File: src/rtl/mult4b_pkg.sv
// Shared constants and FSM state encoding for the 4-bit shift-and-add multiplier.
// Latency: n/a (package only).
// Backpressure: n/a (package only).
package mult4b_pkg;

    localparam int WIDTH = 4;                 // operand width, fixed by the sum4b adder
    localparam int ITER  = 4;                 // one ADD/SHIFT pair per multiplier bit
    localparam int CNT_W = $clog2(ITER);      // iteration counter width

    typedef enum logic [1:0] {
        IDLE  = 2'd0,
        ADD   = 2'd1,
        SHIFT = 2'd2,
        DONE  = 2'd3
    } state_e;

endpackage

File: src/rtl/sum4b.sv
// Purpose: 4-bit unsigned combinational adder with carry-out.
// Latency: combinational, zero cycles.
// Backpressure: none; outputs follow inputs continuously.
// Ports: xi, yi - addends; zi - 4-bit sum; co - carry out.
module sum4b (
    input  logic [3:0] xi,
    input  logic [3:0] yi,
    output logic       co,
    output logic [3:0] zi
);

    assign {co, zi} = {1'b0, xi} + {1'b0, yi};

endmodule

File: src/rtl/mult4b_seq.sv
// Purpose: sequential 4x4 unsigned multiplier (shift-and-add) built around one sum4b adder.
// Latency: start accepted at edge 0 -> done pulse in the cycle after edge 9.
// Backpressure: start is ignored while busy, in DONE, and during the done-pulse cycle.
// Ports: clk/rst_n - clock and async active-low reset; start/a/b - request and operands;
//        busy - ADD/SHIFT in progress; done - one-cycle completion pulse; product - held result.
module mult4b_seq #(
    parameter int WIDTH = mult4b_pkg::WIDTH   // only 4 is supported (sum4b is 4 bits wide)
) (
    input  logic                 clk,
    input  logic                 rst_n,
    input  logic                 start,
    input  logic [WIDTH-1:0]     a,
    input  logic [WIDTH-1:0]     b,
    output logic                 busy,
    output logic                 done,
    output logic [2*WIDTH-1:0]   product
);

    import mult4b_pkg::*;

    state_e               state_q, state_d;
    logic [WIDTH-1:0]     m_q, m_d;            // multiplicand
    logic [WIDTH-1:0]     l_q, l_d;            // multiplier, becomes product low half
    logic [WIDTH-1:0]     h_q, h_d;            // partial-product high half
    logic                 c_q, c_d;            // carry out of the last add
    logic [CNT_W-1:0]     cnt_q, cnt_d;
    logic [2*WIDTH-1:0]   product_q, product_d;
    logic                 done_q, done_d;

    logic                 sum_co;
    logic [WIDTH-1:0]     sum_z;

    // The only adder on the datapath: accumulates M into the high half.
    sum4b u_sum4b (
        .xi (h_q),
        .yi (m_q),
        .co (sum_co),
        .zi (sum_z)
    );

    always_comb begin
        state_d   = state_q;
        m_d       = m_q;
        l_d       = l_q;
        h_d       = h_q;
        c_d       = c_q;
        cnt_d     = cnt_q;
        product_d = product_q;
        done_d    = 1'b0;

        case (state_q)
            IDLE: begin
                // done_q marks the tail of the previous operation; a start seen
                // in that cycle is dropped so completion spans DONE plus the pulse.
                if (start && !done_q) begin
                    m_d     = a;
                    l_d     = b;
                    h_d     = '0;
                    c_d     = 1'b0;
                    cnt_d   = '0;
                    state_d = ADD;
                end
            end
            ADD: begin
                if (l_q[0]) begin
                    {c_d, h_d} = {sum_co, sum_z};
                end else begin
                    c_d = 1'b0;
                end
                state_d = SHIFT;
            end
            SHIFT: begin
                // {C,H,L} >> 1: carry enters H[3], H[0] enters L[3].
                {c_d, h_d, l_d} = {1'b0, c_q, h_q, l_q[WIDTH-1:1]};
                cnt_d = cnt_q + CNT_W'(1);
                if (cnt_q == CNT_W'(ITER - 1)) begin
                    state_d = DONE;
                end else begin
                    state_d = ADD;
                end
            end
            DONE: begin
                // Result and pulse are registered together so done and the
                // new product appear in the same cycle.
                product_d = {h_q, l_q};
                done_d    = 1'b1;
                state_d   = IDLE;
            end
            default: begin
                state_d = IDLE;
            end
        endcase
    end

    always_ff @(posedge clk or negedge rst_n) begin
        if (!rst_n) begin
            state_q   <= IDLE;
            m_q       <= '0;
            l_q       <= '0;
            h_q       <= '0;
            c_q       <= 1'b0;
            cnt_q     <= '0;
            product_q <= '0;
            done_q    <= 1'b0;
        end else begin
            state_q   <= state_d;
            m_q       <= m_d;
            l_q       <= l_d;
            h_q       <= h_d;
            c_q       <= c_d;
            cnt_q     <= cnt_d;
            product_q <= product_d;
            done_q    <= done_d;
        end
    end

    assign busy    = (state_q == ADD) || (state_q == SHIFT);
    assign done    = done_q;
    assign product = product_q;

endmodule
File: config.mk
export PLATFORM = ihp-sg13g2
export DESIGN_NAME = mult4b_seq
export DESIGN_NICKNAME = d
export VERILOG_FILES = /design/src/rtl/mult4b_pkg.sv /design/src/rtl/sum4b.sv /design/src/rtl/mult4b_seq.sv
export SDC_FILE = /design/constraint.sdc
export NUM_CORES = 1
export LEC_CHECK = 0
export BUFFER_PORTS_ARGS = -buffer_cell sg13g2_buf_2
export CAP_MARGIN = 20
export CORE_AREA = 22 22 85 88
export DETAILED_ROUTE_END_ITERATION = 8
export DIE_AREA = 0 0 107 110
export PLACE_DENSITY = 0.82
export SYNTH_ARGS = -nofsm -noshare
export SYNTH_HDL_FRONTEND = slang
export SYNTH_SLANG_ARGS = --single-unit
File: constraint.sdc
create_clock -name clk -period 1.8 [get_ports clk]
set_input_delay 0.09 -clock clk [delete_from_list [all_inputs] [get_ports clk]]
set_output_delay 0.09 -clock clk [all_outputs]
set_load 0.02 [all_outputs]
==> impl_metrics.env, run 1 <==
export IMPL_outcome="complete, no violations"
export IMPL_portBuffers=20
export IMPL_grt_ovfl_total=0
export IMPL_drtPass1Iterations=4
export IMPL_cts_sinks=26
export IMPL_drc=0
export IMPL_start_kind="flop"
export IMPL_finalClockSkew_ps=7.718
export IMPL_metal3_length_um=1661
export IMPL_die_height_um=110
export IMPL_setup_ws_ps=606.3
export IMPL_startpoint="state_q[1]"
export IMPL_setup_violations=0
export IMPL_min_path_type="primary input to flop"
export IMPL_cts_buffer_depth=2
export IMPL_syn2layout_area_growth_pct=11.50
export IMPL_antenna_cells=0
export IMPL_syn_area_um2=2257
export IMPL_synth_top_cell_area_share_pct=56.44
export IMPL_setup_tns_ps=0
export IMPL_hold_buffers=0
export IMPL_ant_nets=0
export IMPL_fin_nets=157
export IMPL_end_kind="output port"
export IMPL_drt_iter0_drc=61
export IMPL_finalMaxSlewViolations=0
export IMPL_crit_fanout=6
export IMPL_max_cap_viol_count=0
export IMPL_drt_total_wl_um=3608
export IMPL_critPathRequiredTime_ps=1710
export IMPL_synthTopCellsByArea="dfrbpq_1, mux2_1, o21ai_1"
export IMPL_syn_avg_cell_area_um2=19.63
export IMPL_yosysSeqAreaShare_pct=56.44
export IMPL_fin_crit_sh_pct=66.32
export IMPL_hold_violations=0
export IMPL_tap_cell_count=0
export IMPL_clock_latency_ps=210
export IMPL_power_density_nw_per_um2=875.2
export IMPL_grtUsageTotal_pct=4.646
export IMPL_routed_via_count=901
export IMPL_grt_start_max_net_pins=9
export IMPL_core_um2=4041
export IMPL_final_util_pct=62.28
export IMPL_wl_metal4_um=107
export IMPL_syn_nets=126
export IMPL_worst_slew_pin_transition_ps=248.7
export IMPL_fp_row_count=17
export IMPL_r2r_setup_slack_ps=610
export IMPL_synthCells=115
export IMPL_grt_pass1_vias=967
export IMPL_endpoint="busy"
export IMPL_htree_levels=2
export IMPL_layout_common_cells="dfrbpq_1, buf_2, mux2_1, nand2_1, o21ai_1"
export IMPL_final_common_cell="dfrbpq_1"
export IMPL_ctsResizeCount=0
export IMPL_ys_ff_latch=26
export IMPL_cts_tree="built"
export IMPL_irDropWorstVdd_mv=2.928
export IMPL_fillerInstances=204
export IMPL_pre_cts_ws_ps=641.7
export IMPL_p_leak_nw=110.4
export IMPL_r2r_start="state_q[1]"
export IMPL_synthFlopType="dfrbpq_1"
export IMPL_worstPathArrival_ps=1100
export IMPL_rsz0062_at_grt="no"
export IMPL_routed_via_density=6.171
export IMPL_io_pins=21
export IMPL_postCtsSetupBuffers=0
export IMPL_ys_types=24
export IMPL_layout_min_cycle_time_ps=1194
export IMPL_root_buffer="buf_2"
export IMPL_ys_warn_count=1
export IMPL_wl_per_cell_um=24.71
export IMPL_timing_rr_end="h_q[2]"
export IMPL_synth_largest_area_cell="dfrbpq_1"
export IMPL_drv_fanout=0
export IMPL_path_clk_slew_ps=70
export IMPL_reg2reg_depth=6
export IMPL_hpwl_um=2858
export IMPL_die_area_um2=11770
export IMPL_metal2_length_um=1838
export IMPL_criticalPathCategory="flop to output port"
export IMPL_antenna_found_initial=0
export IMPL_grt_pass1_wl_um=5788
export IMPL_drive_gt1_share_pct=21.23
export IMPL_start_util_pct=55.86
export IMPL_relSlewSlack_pct=90.08
export IMPL_cts_buffers=5
export IMPL_place_gp_congestion=0.4816
export IMPL_die_w_um=107
export IMPL_fmax_mhz=837.7
kinds of logic (layout without fill, tap and decap cells):
group,after synthesis,count (layout),synth area share [%]
AND/OR/NAND/NOR,33,33,12.38
AO/OA/AOI/OAI,26,26,11.97
flip-flops,26,26,56.44
multiplexers,18,18,14.63
buffers and inverters,9,40,2.653
XOR/XNOR,3,3,1.929
state kept, by name, summed over array words and instances (netlist names):
register	count
done	1
state_q	2
m_q	4
cnt_q	2
product	8
c_q	1
h_q	4
l_q	4
critical path: stages, from the launching register on:
cell and delay (ps):
dfrbpq_1 240, nor2b_1 270, buf_1 180, or2_1 110
buf_2 100
Yosys cell counts (3+ instances only):
library cell / n
nor2b_1: 5
a21oi_1: 5
a22oi_1: 6
nand2b_1: 3
nand2_1: 12
inv_1: 7
o21ai_1: 10
or2_1: 3
nor2_1: 4
mux2_1: 16
dfrbpq_1: 26
through the flow:
| stage | cells | instance area, µm² | hold slack [ps] | power [mW] |
|---|---|---|---|---|
| 2_1_floorplan | 115 | 2257 | 187.0 | 1.823 |
| 3_3_place_gp | 139 | 2460 | 271.9 | 2.013 |
| 3_5_place_dp | 139 | 2460 | 277.6 | 2.050 |
| 4_1_cts | 146 | 2517 | 57.83 | 2.219 |
| 5_1_grt | 146 | 2517 | 31.27 | 2.326 |
| 6_report | 146 | 2517 | 60.69 | 2.203 |
per-layer routing:
| layer | track usage, % | vias up | part of all wire (%) |
|---|---|---|---|
| Metal1 | - | 481 | - |
| Metal2 | 11.76 | 402 | 51 |
| Metal3 | 7.070 | 18 | 46 |
| Metal4 | 0.2859 | 0 | 3.0 |
| Metal5 | 0 | - | 0 |
area by class of cell:
type	count	area, µm²	area share, %
inverters	7	38.10	1.514
flip-flops and latches	26	1274	50.61
clock inverters	2	10.89	0.4326
repair buffers	26	225.0	8.940
multi-input cells	80	923.5	36.70
clock buffers	5	45.36	1.802
worst min path at each step:
stage / from / cells past startpoint / endpoint
detailed placement: product[7] / 2 / product[7]
floorplan: rst_n / 0 / c_q
finish: a[0] / 2 / m_q[0]
global route: a[0] / 2 / m_q[0]
global placement: product[7] / 2 / product[7]
CTS: a[0] / 2 / m_q[0]
power by group:
| group | internal [mW] | switching [mW] |
|---|---|---|
| Clock | 0.0591 | 0.116 |
| Sequential | 1.15 | 0.142 |
| Combinational | 0.372 | 0.364 |
| Total | 1.58 | 0.622 |
Note: power is estimated with default switching activity, not from simulation.
==> inputs of run 2 (changes only) <==
--- a/config.mk
+++ b/config.mk
@@ -7,10 +7,10 @@
 export LEC_CHECK = 0
 export BUFFER_PORTS_ARGS = -buffer_cell sg13g2_buf_2
 export CAP_MARGIN = 20
-export CORE_AREA = 22 22 85 88
+export CORE_MARGIN = 22
+export CORE_UTILIZATION = 50
 export DETAILED_ROUTE_END_ITERATION = 8
-export DIE_AREA = 0 0 107 110
-export PLACE_DENSITY = 0.82
+export PLACE_DENSITY = 0.75
 export SYNTH_ARGS = -nofsm -noshare
 export SYNTH_HDL_FRONTEND = slang
 export SYNTH_SLANG_ARGS = --single-unit
==> constraint.sdc (replaced) <==
create_clock -name clk -period 1.04 [get_ports clk]
set_input_delay 0.052 -clock clk [delete_from_list [all_inputs] [get_ports clk]]
set_output_delay 0.052 -clock clk [all_outputs]
set_load 0.02 [all_outputs]
==> run 2 against run 1 <==
Against the previous run:
- total power grew 76%
- flip-flop and latch count is the same
- die area grew 5.0%
- first-iteration DRC count shrank 34%
- critical endpoint is now h_q[3]
- non-clock buffer count grew 7
- critical path depth grew 1
- register-to-register slack lost 550 ps
- worst setup slack lost 550 ps
- clock power grew 77%
==> impl_metrics.env, run 2 (synthesized netlist as in run 1, its figures left out) <==
export IMPL_htree_levels=2
export IMPL_ant_nets=0
export IMPL_max_cap_viol_count=0
export IMPL_outcome="complete, no violations"
export IMPL_metal2_length_um=2040
export IMPL_place_gp_congestion=0.5245
export IMPL_final_common_cell="buf_2"
export IMPL_drt_iter0_drc=40
export IMPL_grtUsageTotal_pct=4.573
export IMPL_hpwl_um=2926
export IMPL_critPathRequiredTime_ps=1120
export IMPL_drt_total_wl_um=3798
export IMPL_worstPathArrival_ps=1060
export IMPL_drtPass1Iterations=4
export IMPL_hold_violations=0
export IMPL_postCtsSetupBuffers=0
export IMPL_core_um2=4287
export IMPL_die_w_um=111.2
export IMPL_fin_nets=164
export IMPL_grt_start_max_net_pins=9
export IMPL_power_density_nw_per_um2=1495
export IMPL_fp_row_count=17
export IMPL_fmax_mhz=1015
export IMPL_startpoint="m_q[1]"
export IMPL_hold_start="a[0]"
export IMPL_whs_ps=14.28
export IMPL_min_path_type="primary input to flop"
export IMPL_largest_reg_flops=8
export IMPL_cts_buffers=5
export IMPL_antenna_cells=0
export IMPL_syn2layout_area_growth_pct=14.63
export IMPL_p_total_mw=3.869
export IMPL_setup_tns_ps=0
export IMPL_setup_ws_ps=54.67
export IMPL_grt_pass1_wl_um=6127
export IMPL_p_leak_nw=120.1
export IMPL_drive_gt1_share_pct=23.53
export IMPL_tap_cell_count=0
export IMPL_root_buffer="buf_2"
export IMPL_metal3_length_um=1697
export IMPL_start_util_pct=52.64
export IMPL_end_kind="flop"
export IMPL_grt_ovfl_total=0
export IMPL_cts_sinks=26
export IMPL_grt_pass1_vias=1003
export IMPL_layout_common_cells="buf_2, dfrbpq_1, mux2_1, nand2_1"
export IMPL_irDropWorstVdd_mv=5.481
export IMPL_drc=0
export IMPL_drv_fanout=0
export IMPL_layout_min_cycle_time_ps=985.3
export IMPL_fin_crit_sh_pct=94.74
export IMPL_finalClockSkew_ps=13.13
export IMPL_portBuffers=20
export IMPL_relSlewSlack_pct=90.91
export IMPL_routed_via_count=906
export IMPL_r2r_start="m_q[1]"
export IMPL_final_util_pct=60.35
export IMPL_r2r_setup_slack_ps=50
export IMPL_top_layer="Metal4"
export IMPL_criticalPathCategory="flop to flop"
export IMPL_cts_buffer_depth=2
export IMPL_finalMaxSlewViolations=0
export IMPL_clock_latency_ps=220
export IMPL_crit_fanout=4
export IMPL_wl_per_cell_um=24.82
export IMPL_worst_slew_pin_transition_ps=228.0
export IMPL_die_area_um2=12360
export IMPL_io_pins=21
export IMPL_wl_metal4_um=60
export IMPL_routed_via_density=5.922
export IMPL_antenna_found_initial=0
export IMPL_rsz0062_at_grt="no"
export IMPL_start_kind="flop"
export IMPL_pre_cts_ws_ps=86.76
export IMPL_path_clk_slew_ps=80
export IMPL_die_height_um=111.2
export IMPL_cts_tree="built"
export IMPL_fillerInstances=229
export IMPL_setup_violations=0
-- run 2: changes by cell type in the layout (fill, tap and decap cells not counted) --
cell / delta
dfrbpq_1: -2
dlygate4sd3_1: +1
buf_1: +4
buf_2: +2
nor2b_2: +1
nor2b_1: -1
dfrbpq_2: +2
-- run 2: timing repair --
action | 4_1_cts | 5_1_grt
hold buffers | 0 | 1
setup endpoints to repair | 1 | 2
endpoints found under the hold margin | 0 | 1
pin swaps | 0 | 1
resized for setup | 1 | 2
-- run 2: path summary, 6_finish.rpt --
path,to,depth (start not counted)
setup / recovery,h_q[3],5
hold / removal,m_q[0],2
setup reg to reg,h_q[3],5
hold reg to reg,product[6],2
max in group asynchronous,product[1],2
min in group asynchronous,cnt_q[0],1
-- run 2: stage by stage --
step	instance area [µm²]	cells
2_1_floorplan	2257	115
3_3_place_gp	2508	145
3_5_place_dp	2508	145
4_1_cts	2567	152
5_1_grt	2587	153
6_report	2587	153
-- run 2: critical path, stage by stage (launching register included) --
cell	delay [ps]
dfrbpq_1	250
a22oi_1	100
o21ai_1	170
a21oi_1	120
and2_1	100
a221oi_1	110
-- run 2: report_power, final --
part / switching (mW) / internal (mW)
registers: 0.237 / 2.00
logic: 0.650 / 0.678
clock network: 0.207 / 0.103
-- run 2: layout make-up --
cell class | count | area [µm²] | share of cell area, %
sequential | 26 | 1277 | 49.37
multi-input combinational | 80 | 927.2 | 35.83
timing repair buffer | 33 | 288.5 | 11.15
clock buffer | 5 | 45.36 | 1.753
inverter | 7 | 38.10 | 1.473
clock inverter | 2 | 10.89 | 0.4208
-- run 2: per-layer routing --
metal / GRT usage [%] / vias up
Metal5: 0 / -
Metal4: 0 / 0
Metal3: 7.197 / 12
Metal2: 11.64 / 401
Metal1: - / 493
==> inputs of run 3 (changes only) <==
--- a/config.mk
+++ b/config.mk
@@ -11,6 +11,7 @@
 export CORE_UTILIZATION = 50
 export DETAILED_ROUTE_END_ITERATION = 8
 export PLACE_DENSITY = 0.75
+export SETUP_SLACK_MARGIN = 0.15
 export SYNTH_ARGS = -nofsm -noshare
 export SYNTH_HDL_FRONTEND = slang
 export SYNTH_SLANG_ARGS = --single-unit
==> run 3 against run 2 <==
Against the previous run:
- global-route usage rose by 0.093 points
- non-clock buffer count rose by 15
- highest routed layer unchanged
- final cell count grew 9.8%
- flip-flop and latch count stayed put
- routed wire length up 5.0%
- clock power hardly changed
- die area unchanged
- total power rose by 6.7%
- combinational power up 20%
- maximum frequency increased by 1.0%
==> impl_metrics.env, run 3 (synthesized netlist as in run 1, its figures left out) <==
export IMPL_outcome="complete, no violations"
export IMPL_antenna_found_initial=0
export IMPL_root_buffer="buf_2"
export IMPL_min_path_type="primary input to flop"
export IMPL_drtPass1Iterations=4
export IMPL_cts_buffers=5
export IMPL_ant_nets=0
export IMPL_startpoint="h_q[1]"
export IMPL_crit_chain="nor2_1 -> o21ai_1 -> a21o_2 -> and2_1 -> a221oi_1"
export IMPL_hpwl_um=2926
export IMPL_grt_pass1_vias=1019
export IMPL_power_density_nw_per_um2=1488
export IMPL_use_metal3_pct=7.256
export IMPL_hold_start="a[0]"
export IMPL_start_kind="flop"
export IMPL_drv_fanout=0
export IMPL_crit_family="compound AO/OA/AOI/OAI gates"
export IMPL_metal2_length_um=2217
export IMPL_worst_slew_pin_transition_ps=225.6
export IMPL_finish_instance_area_um2=2774
export IMPL_setup_tns_ps=0
export IMPL_metal4_usage_pct=0
export IMPL_busiest_layer="Metal2"
export IMPL_timing_rr_end="h_q[3]"
export IMPL_core_um2=4287
export IMPL_fin_crit_sh_pct=93.77
export IMPL_die_area_um2=12360
export IMPL_start_util_pct=52.64
export IMPL_wl_metal4_um=40
export IMPL_hold_violations=0
export IMPL_r2r_start="h_q[1]"
export IMPL_fin_nets=179
export IMPL_grtUsageTotal_pct=4.665
export IMPL_die_w_um=111.2
export IMPL_use_metal2_pct=12.00
export IMPL_finalMaxSlewViolations=0
export IMPL_path_clk_slew_ps=80
export IMPL_r2r_setup_slack_ps=60
export IMPL_grt_ovfl_total=0
export IMPL_cts_sinks=26
export IMPL_criticalPathCategory="flop to flop"
export IMPL_syn2layout_area_growth_pct=22.91
export IMPL_routed_via_density=5.845
export IMPL_clock_latency_ps=220
export IMPL_layout_min_cycle_time_ps=975.2
export IMPL_cts_tree="built"
export IMPL_wl_per_cell_um=23.74
export IMPL_htree_levels=2
export IMPL_die_height_um=111.2
export IMPL_fp_row_count=17
export IMPL_p_leak_nw=112.5
export IMPL_critPathRequiredTime_ps=1120
export IMPL_place_area_um2=2508
export IMPL_end_kind="flop"
export IMPL_grt_pass1_wl_um=6249
export IMPL_placed_cells=145
export IMPL_final_common_cell="buf_2"
export IMPL_cts_buffer_depth=2
export IMPL_fmax_mhz=1025
export IMPL_crit_path_top_delay_cell="dfrbpq_2"
export IMPL_pre_cts_ws_ps=86.76
export IMPL_finalClockSkew_ps=11.65
export IMPL_setup_ws_ps=64.78
export IMPL_rsz0062_at_grt="yes"
export IMPL_place_gp_congestion=0.5245
export IMPL_cp_slowest_stage_delay_ps=220
export IMPL_drt_total_wl_um=3989
export IMPL_grt_start_max_net_pins=9
export IMPL_max_cap_viol_count=0
export IMPL_worstHoldPathCells=2
export IMPL_irDropWorstVdd_mv=8.689
export IMPL_largest_reg_flops=8
export IMPL_hold_path_endpoint="m_q[0]"
export IMPL_cp_num_buf_inv=0
export IMPL_tap_cell_count=0
export IMPL_worstPathArrival_ps=1050
export IMPL_antenna_cells=0
export IMPL_relSlewSlack_pct=91.00
export IMPL_drc=0
export IMPL_routed_via_count=982
export IMPL_io_pins=21
export IMPL_p_total_mw=4.127
export IMPL_crit_fanout=3
export IMPL_fin_cells=168
export IMPL_layout_common_cells="buf_2, buf_1, dfrbpq_1, mux2_1"
export IMPL_drive_gt1_share_pct=28.57
export IMPL_reg2reg_depth=5
export IMPL_setup_violations=0
export IMPL_metal3_length_um=1731
export IMPL_drt_iter0_drc=44
export IMPL_portBuffers=20
## run 3: timing repair
| action | in CTS | in global routing |
|---|---|---|
| hold buffers | 0 | 1 |
| gates resized for setup | 8 | 12 |
| endpoints found under the hold margin | 0 | 1 |
| endpoints found under the setup margin | 14 | 16 |
| pin swaps | 2 | 1 |
| setup buffers | 6 | 9 |
## run 3: where the power goes
part           switching (mW)  internal (mW)  total [mW]
registers               0.219           2.00        2.22
clock network           0.209          0.103       0.311
logic                   0.751          0.842        1.59
## run 3: layout make-up
type                            instances  area [µm²]
Fill cell                             216        1513
Clock buffer                            5       45.36
Inverter                                7       38.10
Timing Repair Buffer                   48       446.3
Multi-Input combinational cell         80       950.7
Clock inverter                          2       10.89
Sequential cell                        26        1283
## run 3: worst max path at each step
stage / to / slack, ps / cells past startpoint
after floorplan: h_q[0] / 160 / 5
final: h_q[3] / 60 / 5
after global placement: c_q / 90 / 5
after CTS: h_q[3] / 130 / 5
after global routing: c_q / 20 / 5
after detailed placement: h_q[3] / 90 / 5
## run 3: routing by layer
layer   part of all wire [%]  vias up
Metal2                    56      450
Metal1                     -      524
Metal4                   1.0        0
Metal3                    43        8
Metal5                     0        -
## run 3: per-stage QoR
| stage | hold WS [ps] | util, % |
|---|---|---|
| finish | 14.60 | 64.71 |
| global route | 1.804 | 64.71 |
| CTS | 9.215 | 61.49 |
| detailed placement | 246.4 | 58.49 |
| global placement | 244.5 | 58.49 |
| floorplan | 149.0 | - |
